$ cat src/rtl/mem_arb_pkg.sv
// Shared types and widths for the single-ported memory arbiter.
package mem_arb_pkg;

    typedef enum logic {
        IDLE = 1'b0,
        WAIT = 1'b1
    } arb_state_t;

    typedef enum logic {
        OWN_IF = 1'b0,
        OWN_D  = 1'b1
    } arb_owner_t;

    localparam int MAX_LATENCY = 4;
    localparam int LAT_CNT_W   = $clog2(MAX_LATENCY);
    // Wide enough for the largest allowed MaxWait (15).
    localparam int STARVE_W    = 4;

endpackage

$ cat src/rtl/mem_port_arbiter.sv
// Arbitrates instruction-fetch and data-access requests onto one single-ported
// memory with fixed read latency and bounded fetch starvation.
module mem_port_arbiter
    import mem_arb_pkg::*;
#(
    parameter int Bits    = 64,
    parameter int Latency = 1,
    parameter int MaxWait = 3
) (
    input  logic            clk,
    input  logic            rst,
    input  logic            if_req,
    input  logic [31:0]     if_addr,
    output logic            if_gnt,
    output logic            if_rvalid,
    output logic [31:0]     if_rdata,
    input  logic            d_req,
    input  logic            d_we,
    input  logic [31:0]     d_addr,
    input  logic [Bits-1:0] d_wdata,
    output logic            d_gnt,
    output logic            d_rvalid,
    output logic [Bits-1:0] d_rdata,
    output logic            mem_en,
    output logic            mem_we,
    output logic [31:0]     mem_addr,
    output logic [Bits-1:0] mem_wdata,
    input  logic [Bits-1:0] mem_rdata,
    output logic            busy
);

    generate
        if (Bits < 32) begin : g_bad_bits
            $error("mem_port_arbiter: Bits must be at least 32");
        end
        if (Latency < 1 || Latency > MAX_LATENCY) begin : g_bad_latency
            $error("mem_port_arbiter: Latency must be in 1..4");
        end
        if (MaxWait < 1 || MaxWait > 15) begin : g_bad_maxwait
            $error("mem_port_arbiter: MaxWait must be in 1..15");
        end
    endgenerate

    localparam logic [LAT_CNT_W-1:0] LAT_RELOAD = LAT_CNT_W'(Latency - 1);
    localparam logic [STARVE_W-1:0]  STARVE_MAX = STARVE_W'(MaxWait);

    arb_state_t           r_state,      w_state_next;
    arb_owner_t           r_owner,      w_owner_next;
    logic [LAT_CNT_W-1:0] r_lat_cnt,    w_lat_cnt_next;
    logic [STARVE_W-1:0]  r_starve_cnt, w_starve_cnt_next;

    logic w_resp;
    logic w_can_issue;
    logic w_if_win;
    logic w_d_win;
    logic w_issue_read;

    // The response cycle is also an issue slot, which gives back-to-back reads.
    assign w_resp       = (r_state == WAIT) && (r_lat_cnt == '0);
    assign w_can_issue  = (r_state == IDLE) || w_resp;
    assign w_if_win     = w_can_issue && if_req && (!d_req || (r_starve_cnt == STARVE_MAX));
    assign w_d_win      = w_can_issue && d_req && !w_if_win;
    assign w_issue_read = w_if_win || (w_d_win && !d_we);

    always_ff @(posedge clk or posedge rst) begin
        if (rst) begin
            r_state      <= IDLE;
            r_owner      <= OWN_IF;
            r_lat_cnt    <= '0;
            r_starve_cnt <= '0;
        end else begin
            r_state      <= w_state_next;
            r_owner      <= w_owner_next;
            r_lat_cnt    <= w_lat_cnt_next;
            r_starve_cnt <= w_starve_cnt_next;
        end
    end

    always_comb begin
        // NOTE: every output of this block gets a default first so no path can infer a latch.
        w_state_next      = r_state;
        w_owner_next      = r_owner;
        w_lat_cnt_next    = r_lat_cnt;
        w_starve_cnt_next = r_starve_cnt;

        if (w_issue_read) begin
            w_state_next   = WAIT;
            w_lat_cnt_next = LAT_RELOAD;
            w_owner_next   = w_d_win ? OWN_D : OWN_IF;
        end else if (w_resp) begin
            w_state_next = IDLE;
        end else if (r_state == WAIT) begin
            w_lat_cnt_next = r_lat_cnt - 1'b1;
        end

        if (w_if_win) begin
            w_starve_cnt_next = '0;
        end else if (if_req && w_d_win && (r_starve_cnt != STARVE_MAX)) begin
            w_starve_cnt_next = r_starve_cnt + 1'b1;
        end
    end

    always_comb begin
        if_gnt    = w_if_win;
        d_gnt     = w_d_win;
        mem_en    = w_if_win || w_d_win;
        mem_we    = w_d_win && d_we;
        mem_addr  = '0;
        mem_wdata = '0;
        if (w_if_win) begin
            mem_addr = if_addr;
        end else if (w_d_win) begin
            mem_addr  = d_addr;
            mem_wdata = d_wdata;
        end

        if_rvalid = w_resp && (r_owner == OWN_IF);
        d_rvalid  = w_resp && (r_owner == OWN_D);
        if_rdata  = if_rvalid ? mem_rdata[31:0] : '0;
        d_rdata   = d_rvalid ? mem_rdata : '0;
        busy      = (r_state == WAIT);
    end

endmodule

$ cat config.mk
export PLATFORM = ihp-sg13g2
export DESIGN_NAME = mem_port_arbiter
export DESIGN_NICKNAME = d
export VERILOG_FILES = /design/src/rtl/mem_arb_pkg.sv /design/src/rtl/mem_port_arbiter.sv
export SDC_FILE = /design/constraint.sdc
export NUM_CORES = 1
export LEC_CHECK = 0
export BUFFER_PORTS_ARGS = -buffer_cell sg13g2_buf_2
export CORE_UTILIZATION = 30
export CTS_BUF_LIST = sg13g2_buf_8
export DETAILED_ROUTE_END_ITERATION = 6
export HOLD_SLACK_MARGIN = 0.08
export PLACE_DENSITY = 0.83
export SLEW_MARGIN = 20
export SYNTH_ARGS = -nofsm -noshare
export SYNTH_HDL_FRONTEND = slang
export SYNTH_SLANG_ARGS = --single-unit
$ cat constraint.sdc
create_clock -name clk -period 2.7 [get_ports clk]
set_input_delay 0.135 -clock clk [delete_from_list [all_inputs] [get_ports clk]]
set_output_delay 0.135 -clock clk [all_outputs]
set_load 0.005 [all_outputs]
==> summary.txt, run 1 <==
Setup path
  – Worst-path maximum fanout: 8
  – R2R cell count: 5
  – CP Capture Type: output pin
  – Startpoint types: register
  – Worst EP required: between 2 and 3 ns
  – WP data arrival: 1.75 ns
  – Setup CP Type: reg -> out

Timing
  – Hold Vio Cnt, Final: 0
  – Slew Limit Fails: 0
  – RSZ-0062 raised after global routing: no
  – Relative slew slack: 0.8511
  – Worst-Margin Slew: 0.3735 ns
  – Fmax: ~0.53 GHz
  – Worst hold slack: 0.2535 ns
  – Fin crit share: 0.6978
  – Clock skew: a little under 0.0006 ns
  – Max-fanout violation count: 0
  – Sum Neg Setup Slack: 0 ns
  – Final setup fails: 0
  – Tmin final: 1.884 ns

Pwr
  – Peak VDD IR: around 1.2 mV
  – Leakage: between 300 and 400 nW
  – Pwr dens: slightly below 100 nW/um^2

Global routing
  – Global-route wire length before repair: between 20 and 30 mm
  – Pin count of the biggest net entering global routing: 9
  – Global Route Usage Sum: 0.1270
  – Total congestion overflow: 0
  – Vias in the first global route: 3,598
  – Antenna violations before repair: 0

Floorplan
  – FP Rows: 28
  – DIE WIDTH: approximately 140 um
  – Core area: about 11,000 um^2
  – Die area: 20,370 um^2
  – Top-level I/O count: 396
  – Initial Utilization: 0.3073
  – # Taps: 0
  – Die Span Y: 142.7 um

Placement
  – Routability-driven placement congestion ratio: ~0.62
  – Placed insts: ~760
  – Placed wire-length estimate: slightly below 20 mm
  – Port Buffer Count: approximately 400

CTS
  – Clock latency on the worst-skew pair: about 0.12 ns
  – Clock Path Buffers: 2
  – Total clock buffers created by CTS: 3
  – Resized Gates After CTS: 0
  – Root Buffer: buf_8
  – CTS tree: done
  – TritonCTS Sinks: 8
  – Clk slew on worst S/H paths: approximately 0.02 ns
  – Total setup buffers inserted after CTS: 0
  – H-tree depth: 1
  – Cts hold-fix bufs: 0

Final layout
  – Most frequent cells in the layout: 395 x buf_2, 163 x and2_1, 67 x nand3_1
  – Antenna cells: 0
  – Layout net count: between 900 and 1k
  – Ratio of cells with drive above 1 in the final layout: 0.5277
  – Area Overhead vs Synth: 105.1%
  – Fillers: between 600 and 700
  – Final std cells w/o fill: around 760
  – Most common library cell in the layout ignoring fill and taps: buf_2

Drt
  – Metal4 WL post-DR: 425 um
  – Initial DRC count: between 150 and 200
  – Metal3 WL: about 10 mm
  – WL per Instance: around 28 um
  – Routed vias/inst: around 5.0
  – DRC viols: 0
  – TritonRoute pass-1 iters: 4
  – Vias post-DR: roughly 3.8k
  – Top Metal Used: Metal4
  – WL Metal2: about 11 mm
  – Routed Wire Length: 21.37 mm
  – Routed Antenna Nets: 0

Synth
  – Post-Synthesis Mean Instance Area: around 10 um^2
  – Seq/Total Area, Yosys: 0.1126
  – Net Count, Synth: between 500 and 600
  – Post-synthesis sequential element count: 8
  – Mapped Cells: 348
  – Syn. warnings: 1
  – Netlist cell types: 22
  – Post-Syn Area: roughly 3500 um^2

Min path
  – HP Class: in -> reg
  – Depth of the worst hold-timing path: 3

Flow run
  – Max-cap violations: 0

Run status
  – Outcome: complete, no violations
## power by group
group / internal, mW / switching (mW) / total [mW]
combinational: 0.237 / 0.187 / 0.425
clock: 0.0815 / 0.0297 / 0.111
sequential: 0.168 / 0.00486 / 0.173
total: 0.487 / 0.222 / 0.709
## synthesized netlist by cell type, drive strengths merged
cell type,instances,area [um^2]
a21o,1,12.70
nor2,3,21.77
or3,1,12.70
a21oi,35,323.0
dfrbpq,8,391.9
or2,1,9.072
nand3,67,607.8
inv,5,27.22
nor2b,4,36.29
o21ai,9,81.65
buf,36,342.9
and2,163,1479
nand3b,1,12.70
nand2b,2,18.14
nor3,4,36.29
or4,1,14.52
nand2,7,54.43
## kinds of logic (layout without fill, tap and decap cells)
logic type,after synthesis,after routing,share of synthesized area
AO/OA/AOI/OAI,45,45,0.1199
flip-flops,8,8,0.1126
buffers and inverters,41,451,0.1063
AND/OR/NAND/NOR,254,254,0.6613
## cell type report
cell class                 instances  area (um^2)  share of cell area
sequential                         8        391.9             0.05488
inverter                           5        27.22            0.003811
multi-input combinational        299         2720              0.3808
clock buffer                       3        70.76            0.009909
timing repair buffer             443         3932              0.5506
## registers in the layout (all words and copies together), names as in the netlist
| register | cells |
|---|---|
| busy | 1 |
| r_lat_cnt | 2 |
| r_starve_cnt | 4 |
| r_owner | 1 |
## worst paths after layout
kind / startpoint / slack, ns / end
min in group asynchronous: rst / 0.41 / r_owner
setup / recovery: r_starve_cnt[0] / 0.82 / mem_wdata[56]
max in group asynchronous: rst / 2.27 / busy
hold reg to reg: r_starve_cnt[2] / 0.32 / r_starve_cnt[2]
hold / removal: d_we / 0.25 / r_owner
setup reg to reg: r_starve_cnt[0] / 1.38 / r_lat_cnt[0]
## through the flow
stage,instance area (um^2),utilization,worst slack (ns),total power [mW]
global route,7141,0.6304,0.6803,0.7536
global placement,7071,0.6241,1.112,0.5841
floorplan,3482,-,1.671,0.3365
finish,7141,0.6304,0.8160,0.7092
CTS,7141,0.6304,0.8484,0.7100
detailed placement,7071,0.6241,0.9785,0.5952
## layer usage
layer	global-route usage	vias to the layer above
Metal5	0	-
Metal4	0	0
Metal3	0.2103	95
Metal2	0.3079	1773
Metal1	-	1959
## worst max-delay path, stage by stage (launching register included)
cell and delay (ns):
dfrbpq_1 0.24, nand3b_1 0.16, o21ai_1 0.34, a21oi_2 0.17
buf_1 0.14, buf_1 0.14, buf_1 0.13, buf_1 0.14
and2_1 0.11, buf_2 0.08
Power figures use the tool's default switching activity.
==> run 2, diff against run 1 <==
clock period = 1.75 ns   (was 2.7 ns; I/O delays follow)
==> summary.txt, run 2 (synthesis gave the netlist of run 1 again) <==
Run status
  – Outcome: complete, no violations

Global routing
  – Total congestion overflow: 0
  – Global-route wire length before repair: roughly 28 mm
  – Vias in the first global route: 3,600
  – Pin count of the biggest net entering global routing: 9
  – Antenna violations before repair: 0
  – Global Route Usage Sum: 0.1267

Timing
  – Sum Neg Setup Slack: 0 ns
  – RSZ-0062 raised after global routing: no
  – Relative slew slack: 0.8487
  – Worst-Margin Slew: roughly 0.38 ns
  – Fmax: 0.6663 GHz
  – Final setup fails: 0
  – Fin crit share: 0.8576
  – Slew Limit Fails: 0
  – Fin worst setup slack: 0.2493 ns
  – Tmin final: approximately 1.5 ns
  – Clock skew: between 0.002 and 0.0025 ns
  – Max-fanout violation count: 0
  – Hold Vio Cnt, Final: 0

Pwr
  – Comb power frac: 0.598
  – Sw Pwr: about 340 uW
  – Switching share of power: 0.3131
  – Share of power burned in registers: 0.243
  – Clock share of power: 0.159
  – P_int: around 760 uW
  – Pwr dens: 153.6 nW/um^2
  – Total Power: ~1.1 mW
  – Leakage: around 320 nW
  – Peak VDD IR: 1.597 mV

Flow run
  – Max-cap violations: 0

Setup path
  – Worst-path maximum fanout: 8
  – Crit path max-delay family: buffers and inverters
  – Slowest stage delay, CP: 0.24 ns
  – CP most frequent cell: buf_1
  – WP data arrival: approximately 1.4 ns
  – Worst Path Buf+Inv: 3
  – R2R cell count: 5
  – Critical-path top delay cell: o21ai_1
  – Worst setup startpoint: r_lat_cnt[1]
  – Reg2reg start: r_starve_cnt[0]
  – Startpoint types: register
  – CP cell instances: o21ai_1 > nand2_2 > a21oi_2 > buf_1 > buf_1 > and2_1 > buf_2
  – Setup CP Type: reg -> out
  – Worst setup path endpoint: mem_wdata[21]
  – Slack of the worst reg-to-reg path: about 0.67 ns
  – Levels on crit path: 7
  – Worst EP required: between 1.5 and 2 ns
  – Reg-to-Reg End: r_lat_cnt[0]
  – CP Capture Type: output pin

Final layout
  – Biggest regs: r_starve_cnt (4), r_lat_cnt (2)
  – Antenna cells: 0
  – Area Overhead vs Synth: 105.8%
  – Fillers: 661
  – Largest reg by FF count: r_starve_cnt
  – Most common library cell in the layout ignoring fill and taps: buf_2
  – Ratio of cells with drive above 1 in the final layout: 0.5283
  – Layout net count: 958
  – Max reg flops: 4
  – Final core area utilization: 0.6324
  – Most frequent cells in the layout: 395 x buf_2, 163 x and2_1, 67 x nand3_1
  – Final std cells w/o fill: ~760

Floorplan
  – DIE WIDTH: 142.7 um
  – Die Span Y: roughly 140 um
  – FP Rows: 28
  – Core area: about 11,000 um^2
  – Top-level I/O count: about 400
  – # Taps: 0
  – Initial Utilization: 0.3073
  – Die area: 20,370 um^2

Placement
  – Placed wire-length estimate: roughly 20 mm
  – Routability-driven placement congestion ratio: ~0.63
  – Port Buffer Count: 395
  – Placed insts: between 700 and 800
  – Post-Place Worst Slack: 0.4022 ns

CTS
  – Cts hold-fix bufs: 0
  – H-tree depth: 1
  – Total setup buffers inserted after CTS: 0
  – Clk slew on worst S/H paths: about 0.02 ns
  – Root Buffer: buf_8
  – Total clock buffers created by CTS: 3
  – Clock latency on the worst-skew pair: about 0.12 ns
  – Clock Path Buffers: 2
  – TritonCTS Sinks: 8
  – Resized Gates After CTS: 0
  – CTS tree: done

Drt
  – TritonRoute pass-1 iters: 4
  – Routed Wire Length: roughly 21 mm
  – DRC viols: 0
  – WL per Instance: ~28 um
  – Routed Antenna Nets: 0
  – Routed vias/inst: 5.040
  – Initial DRC count: 229
  – Vias post-DR: roughly 3.8k

Min path
  – HP Class: in -> reg
==> run 2: stage by stage <==
stage,instance area (um^2),hold slack (ns)
detailed placement,7094,0.3055
CTS,7165,0.2055
floorplan,3482,0.2333
global placement,7094,0.3005
global route,7165,0.2230
finish,7165,0.2068
==> run 2: cell type report <==
type                       count  area [um^2]  area share
sequential                     8        391.9     0.05470
inverter                       5        27.22    0.003798
clock buffer                   3        70.76    0.009876
multi-input combinational    299         2720      0.3796
timing repair buffer         444         3955      0.5520
==> run 2: tightest hold or removal path, delay by kind of cell <==
family          cells  cell delay [ns]
compound gates      1             0.06
buf+inv             1             0.08
simple gates        1             0.07
==> run 2: power by group through the flow <==
| stage | logic, mW | clock network (mW) | registers, mW |
|---|---|---|---|
| floorplan | 0.252 | 0 | 0.267 |
| global placement | 0.637 | 0 | 0.268 |
| detailed placement | 0.654 | 0 | 0.269 |
| CTS | 0.657 | 0.176 | 0.267 |
| global route | 0.715 | 0.183 | 0.269 |
| finish | 0.658 | 0.175 | 0.267 |
==> run 2: worst min-delay path by stage <==
stage                     cells past startpoint            start              end
after global placement                        2  r_starve_cnt[2]  r_starve_cnt[2]
final                                         3             d_we          r_owner
after global routing                          3             d_we          r_owner
after detailed placement                      2  r_starve_cnt[2]  r_starve_cnt[2]
after CTS                                     3             d_we          r_owner
after floorplan                               1     mem_rdata[0]       d_rdata[0]
==> run 2: layer usage <==
metal	routed length, um	part of all wire	global-route usage	up-vias
Metal5	1	0.000047	0	-
Metal4	671	0.031	0	2
Metal3	9919	0.46	0.2030	141
Metal2	10810	0.51	0.3159	1724
Metal1	-	-	-	1958
==> run 3, diff against run 2 <==
CELL_PAD_IN_SITES_DETAIL_PLACEMENT = 1   (was not set)
CELL_PAD_IN_SITES_GLOBAL_PLACEMENT = 1   (was not set)
CORE_UTILIZATION = 17   (was 30)
PLACE_DENSITY = not set   (was 0.83)
PLACE_DENSITY_LB_ADDON = 0.1   (was not set)
==> summary.txt, run 3 (synthesis gave the netlist of run 1 again) <==
Floorplan
  – # Taps: 0
  – Core area: about 20,000 um^2
  – Top-level I/O count: around 400
  – FP Rows: 37
  – DIE WIDTH: around 180 um
  – Die area: about 32,000 um^2
  – Initial Utilization: 0.1746
  – Die Span Y: around 180 um

Setup path
  – Reg-to-Reg End: r_lat_cnt[1]
  – Slowest stage delay, CP: between 0.2 and 0.25 ns
  – R2R cell count: 6
  – Crit path max-delay family: buffers and inverters
  – Worst setup startpoint: r_starve_cnt[0]
  – Worst Path Buf+Inv: 4
  – Setup CP Type: reg -> out
  – Levels on crit path: 8
  – WP data arrival: 1.49 ns
  – CP Capture Type: output pin
  – Worst EP required: 1.66 ns
  – Startpoint types: register
  – CP cell instances: nand3b_1 > o21ai_1 > buf_2 > buf_1 > buf_1 > nand3_1 > a21oi_1 > buf_2
  – Slack of the worst reg-to-reg path: ~0.53 ns
  – Worst setup path endpoint: mem_addr[7]
  – Worst-path maximum fanout: 8
  – Critical-path top delay cell: dfrbpq_1
  – Reg2reg start: r_starve_cnt[0]

Global routing
  – Vias in the first global route: ~4k
  – Pin count of the biggest net entering global routing: 9
  – Global route hottest layer: Metal2
  – GR Util Metal4: 0.0001428
  – Global Route Usage Sum: 0.09121
  – Antenna violations before repair: 0
  – Metal2 global-route usage: 0.2193
  – Total congestion overflow: 0
  – Global-route wire length before repair: between 30 and 40 mm
  – Metal3 global-route usage: 0.1519

Drt
  – Routed Wire Length: 23.57 mm
  – DRC viols: 0
  – Vias post-DR: between 3k and 4k
  – Routed vias/inst: roughly 4.8
  – Routed Antenna Nets: 0
  – WL per Instance: roughly 31 um
  – Initial DRC count: ~180
  – TritonRoute pass-1 iters: 4

Final layout
  – Largest reg by FF count: r_starve_cnt
  – Layout net count: between 900 and 1k
  – Fillers: 1,658
  – Ratio of cells with drive above 1 in the final layout: 0.5308
  – Most common library cell in the layout ignoring fill and taps: buf_2
  – Biggest regs: r_starve_cnt (4), r_lat_cnt (2)
  – Area Overhead vs Synth: 107.9%
  – Most frequent cells in the layout: 398 x buf_2, 163 x and2_1, 67 x nand3_1
  – Antenna cells: 0
  – Max reg flops: 4

Placement
  – Post-Place Worst Slack: approximately 0.26 ns
  – Port Buffer Count: between 300 and 400
  – Placed wire-length estimate: between 20 and 25 mm
  – Routability-driven placement congestion ratio: 0.6339

Timing
  – RSZ-0062 raised after global routing: no
  – Sum Neg Setup Slack: 0 ns
  – Worst hold slack: about 0.20 ns
  – Fin worst setup slack: 0.1687 ns
  – Max-fanout violation count: 0
  – Tmin final: around 1.6 ns
  – Worst-Margin Slew: about 0.42 ns
  – Slew Limit Fails: 0
  – Clock skew: roughly 0.0026 ns
  – Hold Vio Cnt, Final: 0
  – Relative slew slack: 0.8333
  – Final setup fails: 0
  – Fin crit share: 0.9036
  – Fmax: 0.6324 GHz

CTS
  – TritonCTS Sinks: 8
  – Clock Path Buffers: 2
  – H-tree depth: 1
  – CTS tree: done
  – Clk slew on worst S/H paths: roughly 0.020 ns
  – Clock latency on the worst-skew pair: ~0.12 ns
  – Cts hold-fix bufs: 0
  – Root Buffer: buf_8
  – Total clock buffers created by CTS: 3

Flow run
  – Max-cap violations: 0

Pwr
  – Peak VDD IR: between 3 and 4 mV
  – Leakage: about 760 nW
  – Pwr dens: roughly 150 nW/um^2
  – Total Power: 1.102 mW

Min path
  – HP Class: in -> reg
  – HP Start: d_we

Run status
  – Outcome: complete, no violations
-- run 3: worst min-delay path, stage by stage --
cell and delay [ns]:
buf_2 0.07, o21ai_1 0.06, nor2b_1 0.07
-- run 3: worst min path at each step --
stage | to | slack, ns | depth (start not counted)
after floorplan | d_rdata[0] | 0.23 | 1
after global placement | r_starve_cnt[2] | 0.30 | 2
after detailed placement | r_starve_cnt[2] | 0.31 | 2
after CTS | r_owner | 0.20 | 3
after global routing | r_owner | 0.20 | 3
final | r_owner | 0.20 | 3
-- run 3: metrics by stage --
step,instance area (um^2),instances,util
floorplan,3482,348,-
global placement,7158,759,0.3590
detailed placement,7165,760,0.3594
CTS,7236,763,0.3629
global route,7238,763,0.3630
finish,7238,763,0.3630
-- run 3: report_power, final --
part	internal [mW]	switching, mW
logic	0.369	0.293
clock network	0.126	0.0464
registers	0.260	0.00721
total	0.755	0.346
-- run 3: what timing repair did --
action                                  4_1_cts  5_1_grt
endpoints found under the hold margin         0        0
setup buffers                                 0        0
endpoints found under the setup margin        0        8
resized for setup                             0        1
-- run 3: cell type report --
cell class                      instances  area [um^2]  area share
Clock buffer                            3        70.76    0.009777
Inverter                                5        27.22    0.003760
Multi-Input combinational cell        299         2720      0.3758
Sequential cell                         8        391.9     0.05415
Timing Repair Buffer                  448         4028      0.5565
-- run 3: metal layers --
layer	vias up	wire length, um
Metal4	2	50
Metal2	1644	12400
Metal1	1965	-
Metal3	16	11120
Metal5	-	5
